--- src/rtl/edge_detect_multi.sv ---
// -----------------------------------------------------------------------------
// edge_detect_multi
//
// Multi-channel input conditioner for raw board signals (buttons, external
// strobes). Each channel has its own synchronizer chain, debounce filter,
// registered one-cycle rising/falling pulses and optional sticky event flags.
// Channels are fully independent; every output comes straight from a flop.
//
// Optional feature macro: EDGE_DETECT_STICKY_EN
//   defined   -> event_pos/event_neg are sticky flags, cleared by event_clear
//   undefined -> event_pos/event_neg tied to 0, event_clear is ignored
//
// Parameters
//   CHANNELS        number of independent channels (>=1)
//   SYNC_STAGES     synchronizer flops per channel (>=2)
//   DEBOUNCE_CYCLES stable cycles before a level change is accepted
//                   (0 and 1 both mean no filtering)
//
// Ports
//   clk          in   single clock, posedge
//   reset_n      in   synchronous reset, active low
//   in           in   raw asynchronous inputs, one bit per channel
//   level        out  debounced, synchronized level
//   out_posedge  out  one-cycle pulse when level goes 0->1
//   out_negedge  out  one-cycle pulse when level goes 1->0
//   event_clear  in   clears both sticky flags of a channel
//   event_pos    out  sticky rising-event flag
//   event_neg    out  sticky falling-event flag
// -----------------------------------------------------------------------------
module edge_detect_multi #(
    parameter int CHANNELS        = 4,
    parameter int SYNC_STAGES     = 2,
    parameter int DEBOUNCE_CYCLES = 8
) (
    input  logic                clk,
    input  logic                reset_n,
    input  logic [CHANNELS-1:0] in,
    output logic [CHANNELS-1:0] level,
    output logic [CHANNELS-1:0] out_posedge,
    output logic [CHANNELS-1:0] out_negedge,
    input  logic [CHANNELS-1:0] event_clear,
    output logic [CHANNELS-1:0] event_pos,
    output logic [CHANNELS-1:0] event_neg
);

    localparam int CW       = (DEBOUNCE_CYCLES <= 1) ? 1 : $clog2(DEBOUNCE_CYCLES + 1);
    localparam int CNT_LAST = (DEBOUNCE_CYCLES > 1) ? DEBOUNCE_CYCLES - 1 : 0;
    localparam logic [CW-1:0] CNT_MAX = CW'(CNT_LAST);

    logic [CHANNELS-1:0][SYNC_STAGES-1:0] sync_q, sync_d;
    logic [CHANNELS-1:0][CW-1:0]          cnt_q, cnt_d;
    logic [CHANNELS-1:0]                  level_q, level_d;
    logic [CHANNELS-1:0]                  posedge_q, posedge_d;
    logic [CHANNELS-1:0]                  negedge_q, negedge_d;

    always_comb begin
        sync_d    = sync_q;
        cnt_d     = cnt_q;
        level_d   = level_q;
        posedge_d = '0;
        negedge_d = '0;
        for (int i = 0; i < CHANNELS; i++) begin
            sync_d[i] = {sync_q[i][SYNC_STAGES-2:0], in[i]};
            cnt_d[i]  = '0;
            // Any sample that agrees with level restarts the count, so only an
            // uninterrupted run of differing samples gets accepted.
            if (sync_q[i][SYNC_STAGES-1] != level_q[i]) begin
                if ((DEBOUNCE_CYCLES <= 1) || (cnt_q[i] == CNT_MAX)) begin
                    level_d[i]   = sync_q[i][SYNC_STAGES-1];
                    posedge_d[i] = sync_q[i][SYNC_STAGES-1];
                    negedge_d[i] = ~sync_q[i][SYNC_STAGES-1];
                end else begin
                    cnt_d[i] = cnt_q[i] + 1'b1;
                end
            end
        end
    end

    always_ff @(posedge clk) begin
        if (!reset_n) begin
            sync_q    <= '0;
            cnt_q     <= '0;
            level_q   <= '0;
            posedge_q <= '0;
            negedge_q <= '0;
        end else begin
            sync_q    <= sync_d;
            cnt_q     <= cnt_d;
            level_q   <= level_d;
            posedge_q <= posedge_d;
            negedge_q <= negedge_d;
        end
    end

    assign level       = level_q;
    assign out_posedge = posedge_q;
    assign out_negedge = negedge_q;

`ifdef EDGE_DETECT_STICKY_EN
    logic [CHANNELS-1:0] event_pos_q, event_pos_d;
    logic [CHANNELS-1:0] event_neg_q, event_neg_d;

    // A new edge beats a simultaneous clear; the opposite flag still clears.
    always_comb begin
        event_pos_d = (event_pos_q & ~event_clear) | posedge_d;
        event_neg_d = (event_neg_q & ~event_clear) | negedge_d;
    end

    always_ff @(posedge clk) begin
        if (!reset_n) begin
            event_pos_q <= '0;
            event_neg_q <= '0;
        end else begin
            event_pos_q <= event_pos_d;
            event_neg_q <= event_neg_d;
        end
    end

    assign event_pos = event_pos_q;
    assign event_neg = event_neg_q;
`else
    logic unused_event_clear;
    assign unused_event_clear = ^event_clear;
    assign event_pos = '0;
    assign event_neg = '0;
`endif

endmodule

--- config.mk ---
export PLATFORM = ihp-sg13g2
export DESIGN_NAME = edge_detect_multi
export DESIGN_NICKNAME = d
export VERILOG_FILES = /design/src/rtl/edge_detect_multi.sv
export SDC_FILE = /design/constraint.sdc
export NUM_CORES = 1
export LEC_CHECK = 0
export ABC_AREA = 1
export BUFFER_PORTS_ARGS = -buffer_cell sg13g2_buf_2
export CAP_MARGIN = 40
export CORE_ASPECT_RATIO = 1.25
export CORE_MARGIN = 25
export CORE_UTILIZATION = 30
export DETAILED_ROUTE_END_ITERATION = 6
export SYNTH_ARGS = -nofsm -noshare
export SYNTH_HDL_FRONTEND = slang
export SYNTH_SLANG_ARGS = --single-unit
export TNS_END_PERCENT = 20
--- constraint.sdc ---
create_clock -name clk -period 0.8 [get_ports clk]
set_input_delay 0.12 -clock clk [delete_from_list [all_inputs] [get_ports clk]]
set_output_delay 0.12 -clock clk [all_outputs]
set_load 0.005 [all_outputs]
# Word level (Yosys, flattened, before mapping)

Index checks and enable logic that the tools add are counted.

Add/sub/neg operators: 4
Equality and inequality tests: 8
Bitwise operators: 9
Reductions and logical operators: 12

Operators with widths:

| cell                | number |
|---|---|
| $add 4x1->4 const B | 4 |
| $eq 4x3->1 const B  | 4 |
| $reduce_and 3->1    | 4 |
| $reduce_or 3->1     | 4 |
| $not 1->1           | 9 |
| $reduce_and 2->1    | 4 |
| $ne 1x1->1          | 4 |

Flip-flop bits (word level): 36
Input port bits: 10

# Depth between registers and ports, before layout

Gate-level depths: netlist of run 1.

Word-level depth: 3
Mapped depth: 5

# Worst setup path before layout of run 1

No wires, ideal clock.

Kind: register to register
From: register cnt_q[8] (netlist bit)
To: register level_q[2] (netlist: level[2])
Library setup time: 0.120 ns
Data arrival time: 0.496 ns
Data required time: 0.680 ns
Path slack: 0.184 ns
Stages on the path, launching flop included: 6
Path buffers: 0
Clock period less this slack: 0.616 ns
Path through: dfrbpq_1 -> nand2_2 -> nor2b_2 -> nand2_1 -> nand2b_1 -> nor2b_1

Cells in the longest elaborated chain, start to end: 2

Ends and longest elaborated chain:

| element                    | line | RTL |
|---|---|---|
| start: declaration         | 51   | `logic [CHANNELS-1:0][CW-1:0] cnt_q, cnt_d;` |
| start signal: assignment   | 88   | `cnt_q <= cnt_d;` |
| $eq 4x3->1                 | 68   | `if ((DEBOUNCE_CYCLES <= 1) \|\| (cnt_q[i] == CNT_MAX)) begin` |
| $reduce_and 2->1 (no line) | -    |  |
| end signal: assignment     | 89   | `level_q <= level_d;` |
| end: declaration           | 52   | `logic [CHANNELS-1:0] level_q, level_d;` |

No other way between the ends.
A chain may end at the register's enable or synchronous reset.

# Worst setup path after layout of run 1

From: register cnt_q[12] (netlist bit)
To: register level_q[3] (netlist: level[3])

The elaborated chain is that of the path after synthesis.

==> results, run 1 <==
- The cell at the root of the clock tree is sg13g2_buf_4.
- The final wirelength is 3.54 mm.
- The die outline area is ~0.021 mm².
- For this run, the number of Yosys warnings is 1.
- The post-route Metal2 wirelength is 2.04 mm.
- The portion of synthesized area spent on multiplexers is 0%.
- The die span in y is 156 µm.
- Relative to the synthesized area, the layout overhead comes to 21.1%.
- The fraction of the mapped netlist area in compound gates is 1.76%.
- The maximum fanout count along the critical path is 4.
- The count of H-tree levels built during CTS is 3.
- The cell leakage power is between 300 and 400 nW.
- After detailed routing, the number of remaining DRC violations is 0.
- The first TritonRoute pass finished after 4 iterations.
- Summed over all nets, wire length on Metal3 after detailed routing comes to 1.45 mm.
- The total length of routed Metal4 wires is ~53 µm.
- The type of element launching the critical path is a register.
- The total congestion overflow after global routing is 0.
- Post-CTS timing repair inserted 0 buffers for setup.
- Setup repair after global routing could not meet its margin everywhere.
- The first global-routing pass estimated between 5 and 6 mm of wire.
- The post-route antenna net violation count is 0.
- The starting density of the core is 31.3%.
- The mean number of vias per cell is 4.22.
- The actual transition at the worst max-transition pin is between 0.2 and 0.3 ns.
- The total power density per cell area is just over 1000 mW/mm².
- The count of filler cells inserted in the layout is 571.
- Max-cap violations in this run came to 0.
- The number of pins exceeding their max-slew limit in the final report was 0.
- The maximum count of clock buffers along a single path is 2.
- IR analysis of the VDD net gives a maximum drop of roughly 3.9 mV.
- By area the synthesized netlist is led by sg13g2_dfrbpq_1 66%, sg13g2_nor2_1 5.9%, sg13g2_inv_1 4.9%.
- The share of post-route cells with drive strength above 1 is a little under a fifth.
- After Yosys synthesis, XOR and XNOR cells account for 0% of the synthesized area.
- Clock tree synthesis inserted a total of 9 buffers.
- The net count reported at finish is 225.
- The number of endpoints with negative hold slack in the final report is 0.
- The number of unique standard cell types used by synthesis is 17.
- The number of setup violations in the final report is 0.
- The required time of the worst setup path is 0.90 ns.
- Among cell families on the critical path, the largest total delay comes from simple AND/OR/NAND/NOR gates.
- The most used standard cell by instance count after synthesis is sg13g2_dfrbpq_1.
- The maximum number of pins on one net before global-route repair is 9.
- The number of placed I/O pins is 30.
- The number of buffers inserted by hold repair at cts is 0.
- The worst setup path is of the reg2reg kind.
- The normalized max-slew margin is 88.9%.
- Including well taps, the total number of placed cells is 204.
- In this design, the critical path's most frequently occurring cell is sg13g2_nand2_2.
- The TritonCTS clock tree is built.
- The cell area that synthesis handed to floorplanning was about 0.0027 mm².
- In this run the horizontal extent of the chip is 135 µm.
- By area, the combinational part of the netlist is dominated by simple AND/OR/NAND/NOR gates.
- The max-fanout violation count is 0.
- The predominant post-synthesis flop cell is sg13g2_dfrbpq_1.
- The finished layout holds 217 standard cells, fillers aside.
- The average wire length per cell after detail routing is 16.3 µm.
- The worst hold slack is 0.0394 ns.
- The number of buffers and inverters on the critical path is 0.
- The number of global-route vias before repair came to 928.
- The number of antenna violations at the first check in global routing came to 0.
- Of the available clock period, the critical path in the final layout requires ~88%.
- By count the netlist is led by 36 x sg13g2_dfrbpq_1, 24 x sg13g2_inv_1, 22 x sg13g2_nor2_1.
- The initial detailed-routing violation count is between 60 and 70.
- Walking the worst path, the cells encountered are nand2_2, nor2b_2, nand2_2, nand2b_1, nor2b_1.
- The post-DP HPWL is 2.72 mm.
- In this run the tool buffered the top-level ports with 17 buffer cells.
- The post-route minimum period is approximately 0.70 ns.
- The via count of the routed design is slightly above 900.
- After floorplanning, the core was divided into 27 placement rows.
- The proportion of netlist area held by the largest area contributor is 65.7%.
- The endpoint arrival time on the critical path is 0.80 ns.
- The dominant cell type by area after synthesis is sg13g2_dfrbpq_1.
- The CTS clock-pin slew for the worst setup and hold paths is 0.04 ns.
- The maximum achievable frequency is 1420 MHz.
- Across every metal layer, demand over resource in global routing totals 2.63%.
- The clock tree skew after final layout is about 0.0034 ns.
- The area of the placeable core is 0.00857 mm².
- The synthesized netlist devotes between 20% and 30% of its cell area to simple gates.
- The instance count of the mapped netlist is 152.
- The critical-path cell with the highest stage delay is sg13g2_dfrbpq_1.
- For the worst-skew pair, the clock arrives at the later sink with an insertion delay of 0.22 ns.
- The highest layer touched by signal routing is Metal4.
- The total power of the final layout is ~0.0034 W.
- The fraction of the yosys area taken by sequential cells is between 60% and 70%.
- The worst min-delay path category is in2reg.
- The delay of the slowest cell on the worst path is between 0.2 and 0.25 ns.
- The flop and latch count out of synthesis is 36.
- The number of diodes is 0.
- The clock net in this run drives a total of 36 sinks.
- The average footprint of a synthesized cell is 17.7 µm².
- The flow ran to the end, and the final reports show no timing, DRC or antenna violations.
- The kind of end point of the critical path is a register.
- The flow inserted 0 tap cells.
- At the end of routability-driven placement, the weighted congestion stood at about 0.50.
-- state kept, by name, summed over array words and instances (netlist names) --
| register | count |
|---|---|
| level | 4 |
| cnt_q | 16 |
| sync_q | 4 |
| sync_d | 4 |
| out_negedge | 4 |
| out_posedge | 4 |
-- worst register-to-register path, stage by stage (launching register included) --
cell,delay [ns]
sg13g2_dfrbpq_1,0.21
sg13g2_nand2_2,0.06
sg13g2_nor2b_2,0.09
sg13g2_nand2_2,0.07
sg13g2_nand2b_1,0.05
sg13g2_nor2b_1,0.11
-- area by class of cell --
type,instances,area (µm²),area share [%]
clock buffers,9,131,4.02
clock inverters,4,21.8,0.670
inverters,25,143,4.41
multi-input cells,80,704,21.7
flip-flops and latches,36,1760,54.2
tie cells,44,319,9.82
repair buffers,19,169,5.19
-- final timing paths --
| path | startpoint | to | slack, ns | depth (start not counted) |
|---|---|---|---|---|
| max | cnt_q[12]$_SDFF_PP0_ | level[3]$_SDFFE_PN0P_ | 0.1 | 5 |
| min reg2reg | sync_d[5]$_SDFF_PN0_ | sync_q[5]$_SDFF_PN0_ | 0.26 | 2 |
| min | in[1] | sync_d[3]$_SDFF_PN0_ | 0.04 | 3 |
| max reg2reg | cnt_q[12]$_SDFF_PP0_ | level[3]$_SDFFE_PN0P_ | 0.1 | 5 |
-- per-layer routing --
metal,global-route usage (%),vias up
Metal5,0,-
Metal1,-,565
Metal3,3.79,7
Metal4,0,0
Metal2,7.08,344
-- power breakdown --
part	internal [W]	switching (W)
sequential	0.00246	0.00000774
combinational	0.0000189	0.0000508
clock	0.000426	0.000406
-- cell usage in the layout (no fill, tap or decap), drive strengths merged --
cell | Yosys | layout
a21oi | 2 | 2
buf | 9 | 28
dfrbpq | 36 | 36
inv | 25 | 29
nand2 | 22 | 22
nand2b | 6 | 6
nand3 | 4 | 4
nor2 | 22 | 22
nor2b | 8 | 8
nor3 | 14 | 14
o21ai | 2 | 2
tiehi | 1 | 36
tielo | 1 | 8
-- cell families (layout without fill, tap and decap cells) --
| group | count (synthesis) | after routing |
|---|---|---|
| buffers and inverters | 34 | 57 |
| AND/OR/NAND/NOR | 76 | 76 |
| AO/OA/AOI/OAI | 4 | 4 |
| other | 2 | 44 |
| flip-flops | 36 | 36 |
-- through the flow --
step / util, % / setup slack (ns) / setup TNS (ns) / cell area, µm²
after detailed placement: 36.1 / 0.0652 / 0 / 3090
after floorplan: - / 0.184 / 0 / 2990
final: 37.9 / 0.0960 / 0 / 3250
after CTS: 37.9 / 0.0492 / 0 / 3250
after global routing: 37.9 / -0.00102 / -0.00102 / 3250
after global placement: 36.1 / 0.0821 / 0 / 3090
-- repair_timing --
item	4_1_cts	5_1_grt
endpoints found under the setup margin	0	2
resized for setup	0	2
hold endpoints to repair	0	0
No activity file was read; power rests on OpenSTA's default activity.
==> inputs of run 2 (changes only) <==
Settings changed: REMOVE_ABC_BUFFERS from default to 1.
==> run 2 against run 1 <==
Flip-flop and latch count unchanged. First-iteration DRC count decreased by 27%. Core utilization about the same. Setup slack improved by 0.011 ns. Worst hold slack improved by 0.0039 ns. Cell count unchanged. Die area unchanged. Count of clock-buffer cells in the layout unchanged. Via count increased by 1.1%. Power about the same. Critical endpoint is now level[2]$_SDFFE_PN0P_. Largest cell class unchanged.
==> results, run 2 (synthesis gave the netlist of run 1 again) <==
- STA classifies the critical path endpoint as a register.
- In this run the register-to-register setup slack is 0.11 ns.
- The number of cells on the worst reg-to-reg path is 5.
- Based on the critical path, the design can be clocked at up to 1440 MHz.
- The critical path is of the reg2reg type.
- The launch instance of the worst min-delay path is in[1].
- The net count reported at finish is 225.
- The cell count after placement is 204.
- The total number of clock tree sinks is 36.
- The congestion estimate from routability-driven global placement came to 0.514.
- The combinational share of power is around 2.1%.
- The clock tree skew after final layout is approximately 0.0017 ns.
- The layout overhead on the synthesized area is 20.9%.
- For this configuration, the core starts out at a cell density of 31.3%.
- The tightest min-delay check is of the in2reg type.
- The maximum number of pins on one net before global-route repair is 9.
- The actual transition at the worst max-transition pin is approximately 0.27 ns.
- Global routing finished with a remaining overflow of 0.
- The type of element launching the critical path is a register.
- The number of pins exceeding their max-slew limit in the final report is 0.
- Dividing the detail-routed wire length by the instance count gives 16.2 µm.
- The final critical-path setup slack is about 0.11 ns.
- Data on the critical path arrives at its endpoint at around 0.79 ns.
- The register with the most flip-flops in the layout has 16 of them.
- The count of H-tree levels built during CTS is 3.
- The area of the placeable core is between 0.008 and 0.009 mm².
- Counting along the longest clock path gives a buffer depth of 2.
- The number of detailed-route iterations in the first pass is 3.
- The post-route antenna net violation count is 0.
- The die is 156 µm tall.
- In this run the power spent charging and discharging nets is about 0.00046 W.
- The via count of the routed design is slightly above 900.
- The peak supply drop is about 4.5 mV.
- The die outline area is 0.0210 mm².
- The run finished with clean final reports.
- The TritonCTS clock tree is built.
- The number of buffers inserted by hold repair at cts is 0.
- The post-route DRC violation count is 0.
- The number of placed I/O pins is 30.
- The cell at the root of the clock tree is sg13g2_buf_4.
- The first global-routing pass estimated about 5.5 mm of wire.
- The most critical setup path has its endpoint at level[2]$_SDFFE_PN0P_.
- The worst-skew pair later-pin latency is between 0.2 and 0.25 ns.
- Setup violations remaining at the end of the flow were counted as 0.
- Total power for the finished layout comes to 0.00336 W.
- Tap insertion was completed with 0 tapcells.
- Clock-pin slew was measured on the worst setup and hold paths at 0.04 ns.
- Fill cells in the final layout number approximately 550.
- The count of input and output buffers is 17.
- The normalized max-slew margin is about 90%.
- The period utilization is between 80 and 90%.
- The finished layout holds approximately 220 standard cells, fillers aside.
- The maximum fanout count along the critical path is 4.
- The most critical setup path has its startpoint at cnt_q[8]$_SDFF_PP0_.
- The required time of the worst setup path is 0.90 ns.
- The wire length on Metal3 is 1.68 mm.
- The number of endpoints with negative hold slack in the final report is 0.
- Setup repair after global routing left no endpoint under its margin.
- The number of diodes is 0.
- The final sum of negative setup slack is 0 ns.
- The number of antenna violations at the first check in global routing was 0.
- The number of global-route vias before repair came to 928.
- In the layout the commonest cells are 36 x sg13g2_dfrbpq_1, 36 x sg13g2_tiehi, 28 x sg13g2_inv_1, 22 x sg13g2_nor2_1.
- Prior to clock tree synthesis, the placed netlist has a worst setup slack of 0.0703 ns.
- The register containing the most flip-flops in the final layout is cnt_q.
- The post-DP HPWL is 2.74 mm.
- The floorplan row count is 27.
- The sequential share of power is 73.3%.
- The overall routing resource usage is 2.61%.
- The final wirelength is 3.51 mm.
- The internal power component is 0.00290 W.
- The mean number of vias per cell is roughly 4.3.
- The total power density per cell area is around 1000 mW/mm².
- In this run the static leakage power is 341 nW.
- The endpoint identified for the worst register-to-register timing path is level[2]$_SDFFE_PN0P_.
- The clock network burns 24.6% of the power.
- The share of post-route cells with drive strength above 1 is 18.4%.
- The reported max-cap violation count is 0.
- For this block, wires on Metal2 add up to 1.78 mm.
- From left edge to right edge, the die measures 135 µm.
- In this run, the number of DRC markers left after iteration 0 of detailed routing was 47.
- After clock tree synthesis, the repair step resized 0 gates.
- The worst register-to-register path begins at cnt_q[8]$_SDFF_PP0_.
- The total length of routed Metal4 wires is 49 µm.
- The post-route minimum period is 0.693 ns.
- The number of clock buffers added by TritonCTS is 9.
- The share of total power consumed by net switching is between 10 and 15%.
- The number of setup buffers added after CTS is 0.
- The max-fanout violation count was 0.
## run 2: how the worst min path moves through the flow
stage	to	slack [ns]	cells past startpoint
floorplan	sync_d[1]$_SDFF_PN0_	0.20	2
global placement	sync_q[5]$_SDFF_PN0_	0.24	2
detailed placement	sync_q[7]$_SDFF_PN0_	0.25	2
CTS	sync_d[3]$_SDFF_PN0_	0.03	3
global route	sync_d[3]$_SDFF_PN0_	0.02	3
finish	sync_d[3]$_SDFF_PN0_	0.04	3
## run 2: cell type report
| type | count | area [µm²] | area share, % |
|---|---|---|---|
| Tie cell | 44 | 319 | 9.83 |
| Inverter | 25 | 142 | 4.36 |
| Sequential cell | 36 | 1760 | 54.3 |
| Clock buffer | 9 | 131 | 4.02 |
| Timing Repair Buffer | 19 | 171 | 5.25 |
| Clock inverter | 4 | 21.8 | 0.670 |
| Multi-Input combinational cell | 80 | 700 | 21.6 |
## run 2: metal layers
metal   vias up  track usage, %  part of all wire [%]
Metal1      565               -                     -
Metal2      352            6.29                    51
Metal3        9            4.34                    48
Metal4        0               0                   1.4
Metal5        -               0                     0
## run 2: critical path: stages, from the launching register on
cell             delay, ns
sg13g2_dfrbpq_1       0.21
sg13g2_nand2_2        0.06
sg13g2_nor2b_2        0.08
sg13g2_nand2_1        0.08
sg13g2_nand2b_1       0.05
sg13g2_nor2b_1        0.09
## run 2: power by group through the flow
| stage | sequential [W] | clock (W) | combinational (W) |
|---|---|---|---|
| 2_1_floorplan | 0.00249 | 0 | 0.0000451 |
| 3_3_place_gp | 0.00249 | 0 | 0.0000653 |
| 5_1_grt | 0.00246 | 0.000943 | 0.0000841 |
| 6_report | 0.00246 | 0.000829 | 0.0000709 |
| 4_1_cts | 0.00246 | 0.000871 | 0.0000673 |
| 3_5_place_dp | 0.00249 | 0 | 0.0000673 |
## run 2: metrics by stage
step	cell area [µm²]	utilization, %	hold slack, ns
floorplan	2920	-	0.199
global placement	3100	36.1	0.243
detailed placement	3100	36.1	0.252
CTS	3250	37.9	0.0300
global route	3250	37.9	0.0213
finish	3250	37.9	0.0433
==> inputs of run 3 (changes only) <==
Settings changed: ABC_CLOCK_PERIOD_IN_PS from default to 800, PLACE_DENSITY from default to 0.59.
==> run 3 against run 2 <==
First-iteration DRC count shrank 6.4%. Fmax shrank 0.99%. Combinational power is essentially flat. Core utilization grew 0.15 points. Critical endpoint is now level[3]$_SDFFE_PN0P_.
==> results, run 3 (synthesis gave the netlist of run 1 again) <==
- The flow ran to the end, and the final reports show no timing, DRC or antenna violations.
- At the pin with the least slew margin, the transition time is 0.253 ns.
- The number of placed I/O pins is 30.
- The startpoint identified for the worst register-to-register timing path is cnt_q[12]$_SDFF_PP0_.
- The mean number of vias per cell is 4.16.
- Dividing the detail-routed wire length by the instance count gives 15.8 µm.
- The period utilization is approximately 90%.
- The die covers ~0.021 mm².
- TritonCTS built the clock tree.
- The maximum fanout count along the critical path is 4.
- In this run the tool buffered the top-level ports with 17 buffer cells.
- For this block, the initial DRC count from the detailed router was between 40 and 50.
- The x dimension of the die is between 100 and 150 µm.
- The count of filler cells inserted in the layout is between 500 and 600.
- STA classifies the critical path startpoint as a register.
- For this configuration, the core starts out at a cell density of 31.3%.
- Detailed routing inserted a total of between 900 and 1000 vias.
- No sink is reached through more buffers than the 2 on the longest clock path.
- The share of post-route cells with drive strength above 1 is 19.8%.
- The number of CTS-inserted buffers is 9.
- The area used by multi-input combinational logic is 711 µm².
- Entering global routing, the biggest net connects 9 pins.
- The worst-skew pair later-pin latency is 0.22 ns.
- The number of hold buffers added after CTS was 0.
- Setup repair after global routing left no endpoint under its margin.
- The layout overhead on the synthesized area is 21.4%.
- Counting flops per register, the top entry is cnt_q.
- In the layout the commonest cells are 36 x sg13g2_dfrbpq_1, 36 x sg13g2_tiehi, 28 x sg13g2_inv_1, 22 x sg13g2_nor2_1, 19 x sg13g2_buf_2.
- The kind of end point of the critical path is a register.
- In this run the power density over the cells is 1030 mW/mm².
- The root buffer cell chosen for the clock tree is sg13g2_buf_4.
- The register with the most flip-flops in the layout has 16 of them.
- The number of setup violations in the final report is 0.
- The weighted congestion reported at the end of routability-driven placement is 0.498.
- The first-pass GRT wire length is around 5.4 mm.
- In this run the most critical hold path is launched from in[2].
- During tapcell insertion the tool placed 0 well taps.
- The number of pins exceeding their max-slew limit in the final report is 0.
- The number of setup buffers added after CTS is 0.
- The number of endpoints with negative hold slack in the final report was 0.
- After clock tree synthesis, the clock-pin slew on the worst setup and hold paths is 0.04 ns.
- Global routing finished with a remaining overflow of 0.
- The register area is 0.00176 mm².
- The maximum achievable frequency is 1430 MHz.
- The peak supply drop is 15.1 mV.
- The path class of the tightest hold or removal check is in2reg.
- The die span in y is 156 µm.
- The count of H-tree levels built during CTS is 3.
- The number of global-route vias before repair was roughly 940.
- The post-route minimum period is 0.700 ns.
- The total number of clock tree sinks is 36.
- The critical path class is reg2reg.
- Tracing the worst setup path back leads to its startpoint at cnt_q[12]$_SDFF_PP0_.
- The count of cells resized by post-cts repair is 0.
- In this run the static leakage power is around 340 nW.
- 0 antenna diodes ended up in the layout.
- The final layout contains around 230 nets.
- The worst hold slack is 0.0418 ns.
- The first detailed-routing pass took 3 iterations.
- After legalization and detailed placement, the total HPWL measured between 2 and 3 mm.
- The detail route stage leaves a number of antenna-violating nets equal to 0.
- The clock tree skew after final layout is ~0.0025 ns.
- Headroom to the max-slew limit came out at between 80 and 90%.
- The area of the placeable core is 0.00857 mm².
- Global routing consumed, over all layers together, 2.48% of the routing resources.
- The max-fanout violation count was 0.
- The reported max-cap violation count is 0.
- The number of antenna violations at the first check in global routing came to 0.
- The initialized floorplan defines 27 standard-cell rows.
- The required time of the worst setup path is 0.90 ns.
- Wires add up to roughly 3.4 mm.
- STA puts the critical path data arrival time at around 0.8 ns.
- The post-route DRC violation count is 0.
- The final sum of negative setup slack is 0 ns.
-- run 3: cell types whose count changed in the layout (fill, tap and decap cells not counted) --
cell,previous run,this run
sg13g2_nand2_2,4,5
sg13g2_nor3_1,12,11
sg13g2_buf_2,18,19
sg13g2_nor3_2,2,3
sg13g2_nand2_1,18,17
sg13g2_buf_1,1,0
-- run 3: power by group --
group / total (W) / internal (W) / switching, W
sequential: 0.00246 / 0.00246 / 0.00000785
clock: 0.000826 / 0.000426 / 0.000399
combinational: 0.0000707 / 0.0000199 / 0.0000508
-- run 3: per-layer routing --
layer   wire length, µm  global-route usage (%)  share of wire [%]  vias to the layer above
Metal5                0                       0                  0                        -
Metal4                0                       0                  0                        0
Metal3             1560                    4.53                 46                        0
Metal2             1860                    5.47                 54                      337
Metal1                -                       -                  -                      566
-- run 3: stage by stage --
| step | cells | setup WS (ns) | total power (W) | utilization [%] | area (µm²) |
|---|---|---|---|---|---|
| after global routing | 217 | 0.0179 | 0.00350 | 38.0 | 3260 |
| after CTS | 217 | 0.0821 | 0.00340 | 37.9 | 3250 |
| after floorplan | 185 | 0.184 | 0.00254 | - | 2920 |
| final | 217 | 0.100 | 0.00336 | 38.0 | 3260 |
| after global placement | 204 | 0.103 | 0.00256 | 36.1 | 3100 |
| after detailed placement | 204 | 0.0835 | 0.00256 | 36.1 | 3100 |
-- run 3: layout make-up --
class                           count  share of cell area, %
Clock inverter                      4                  0.668
Timing Repair Buffer               19                   5.29
Clock buffer                        9                   4.01
Tie cell                           44                   9.79
Multi-Input combinational cell     80                   21.8
Inverter                           25                   4.34
Sequential cell                    36                   54.1
-- run 3: path summary, 6_finish.rpt --
path | cells past startpoint | to | slack [ns]
worst min register to register | 2 | sync_q[7]$_SDFF_PN0_ | 0.26
worst max-delay path | 5 | level[3]$_SDFFE_PN0P_ | 0.10
worst max register to register | 5 | level[3]$_SDFFE_PN0P_ | 0.10
worst min-delay path | 3 | sync_d[5]$_SDFF_PN0_ | 0.04
-- run 3: critical path, stage by stage, from the launching register on --
cell and delay, ns:
sg13g2_dfrbpq_1 0.21, sg13g2_nand2_2 0.06, sg13g2_nor2b_2 0.08, sg13g2_nand2_1 0.09, sg13g2_nand2b_1 0.05, sg13g2_nor2b_1 0.09
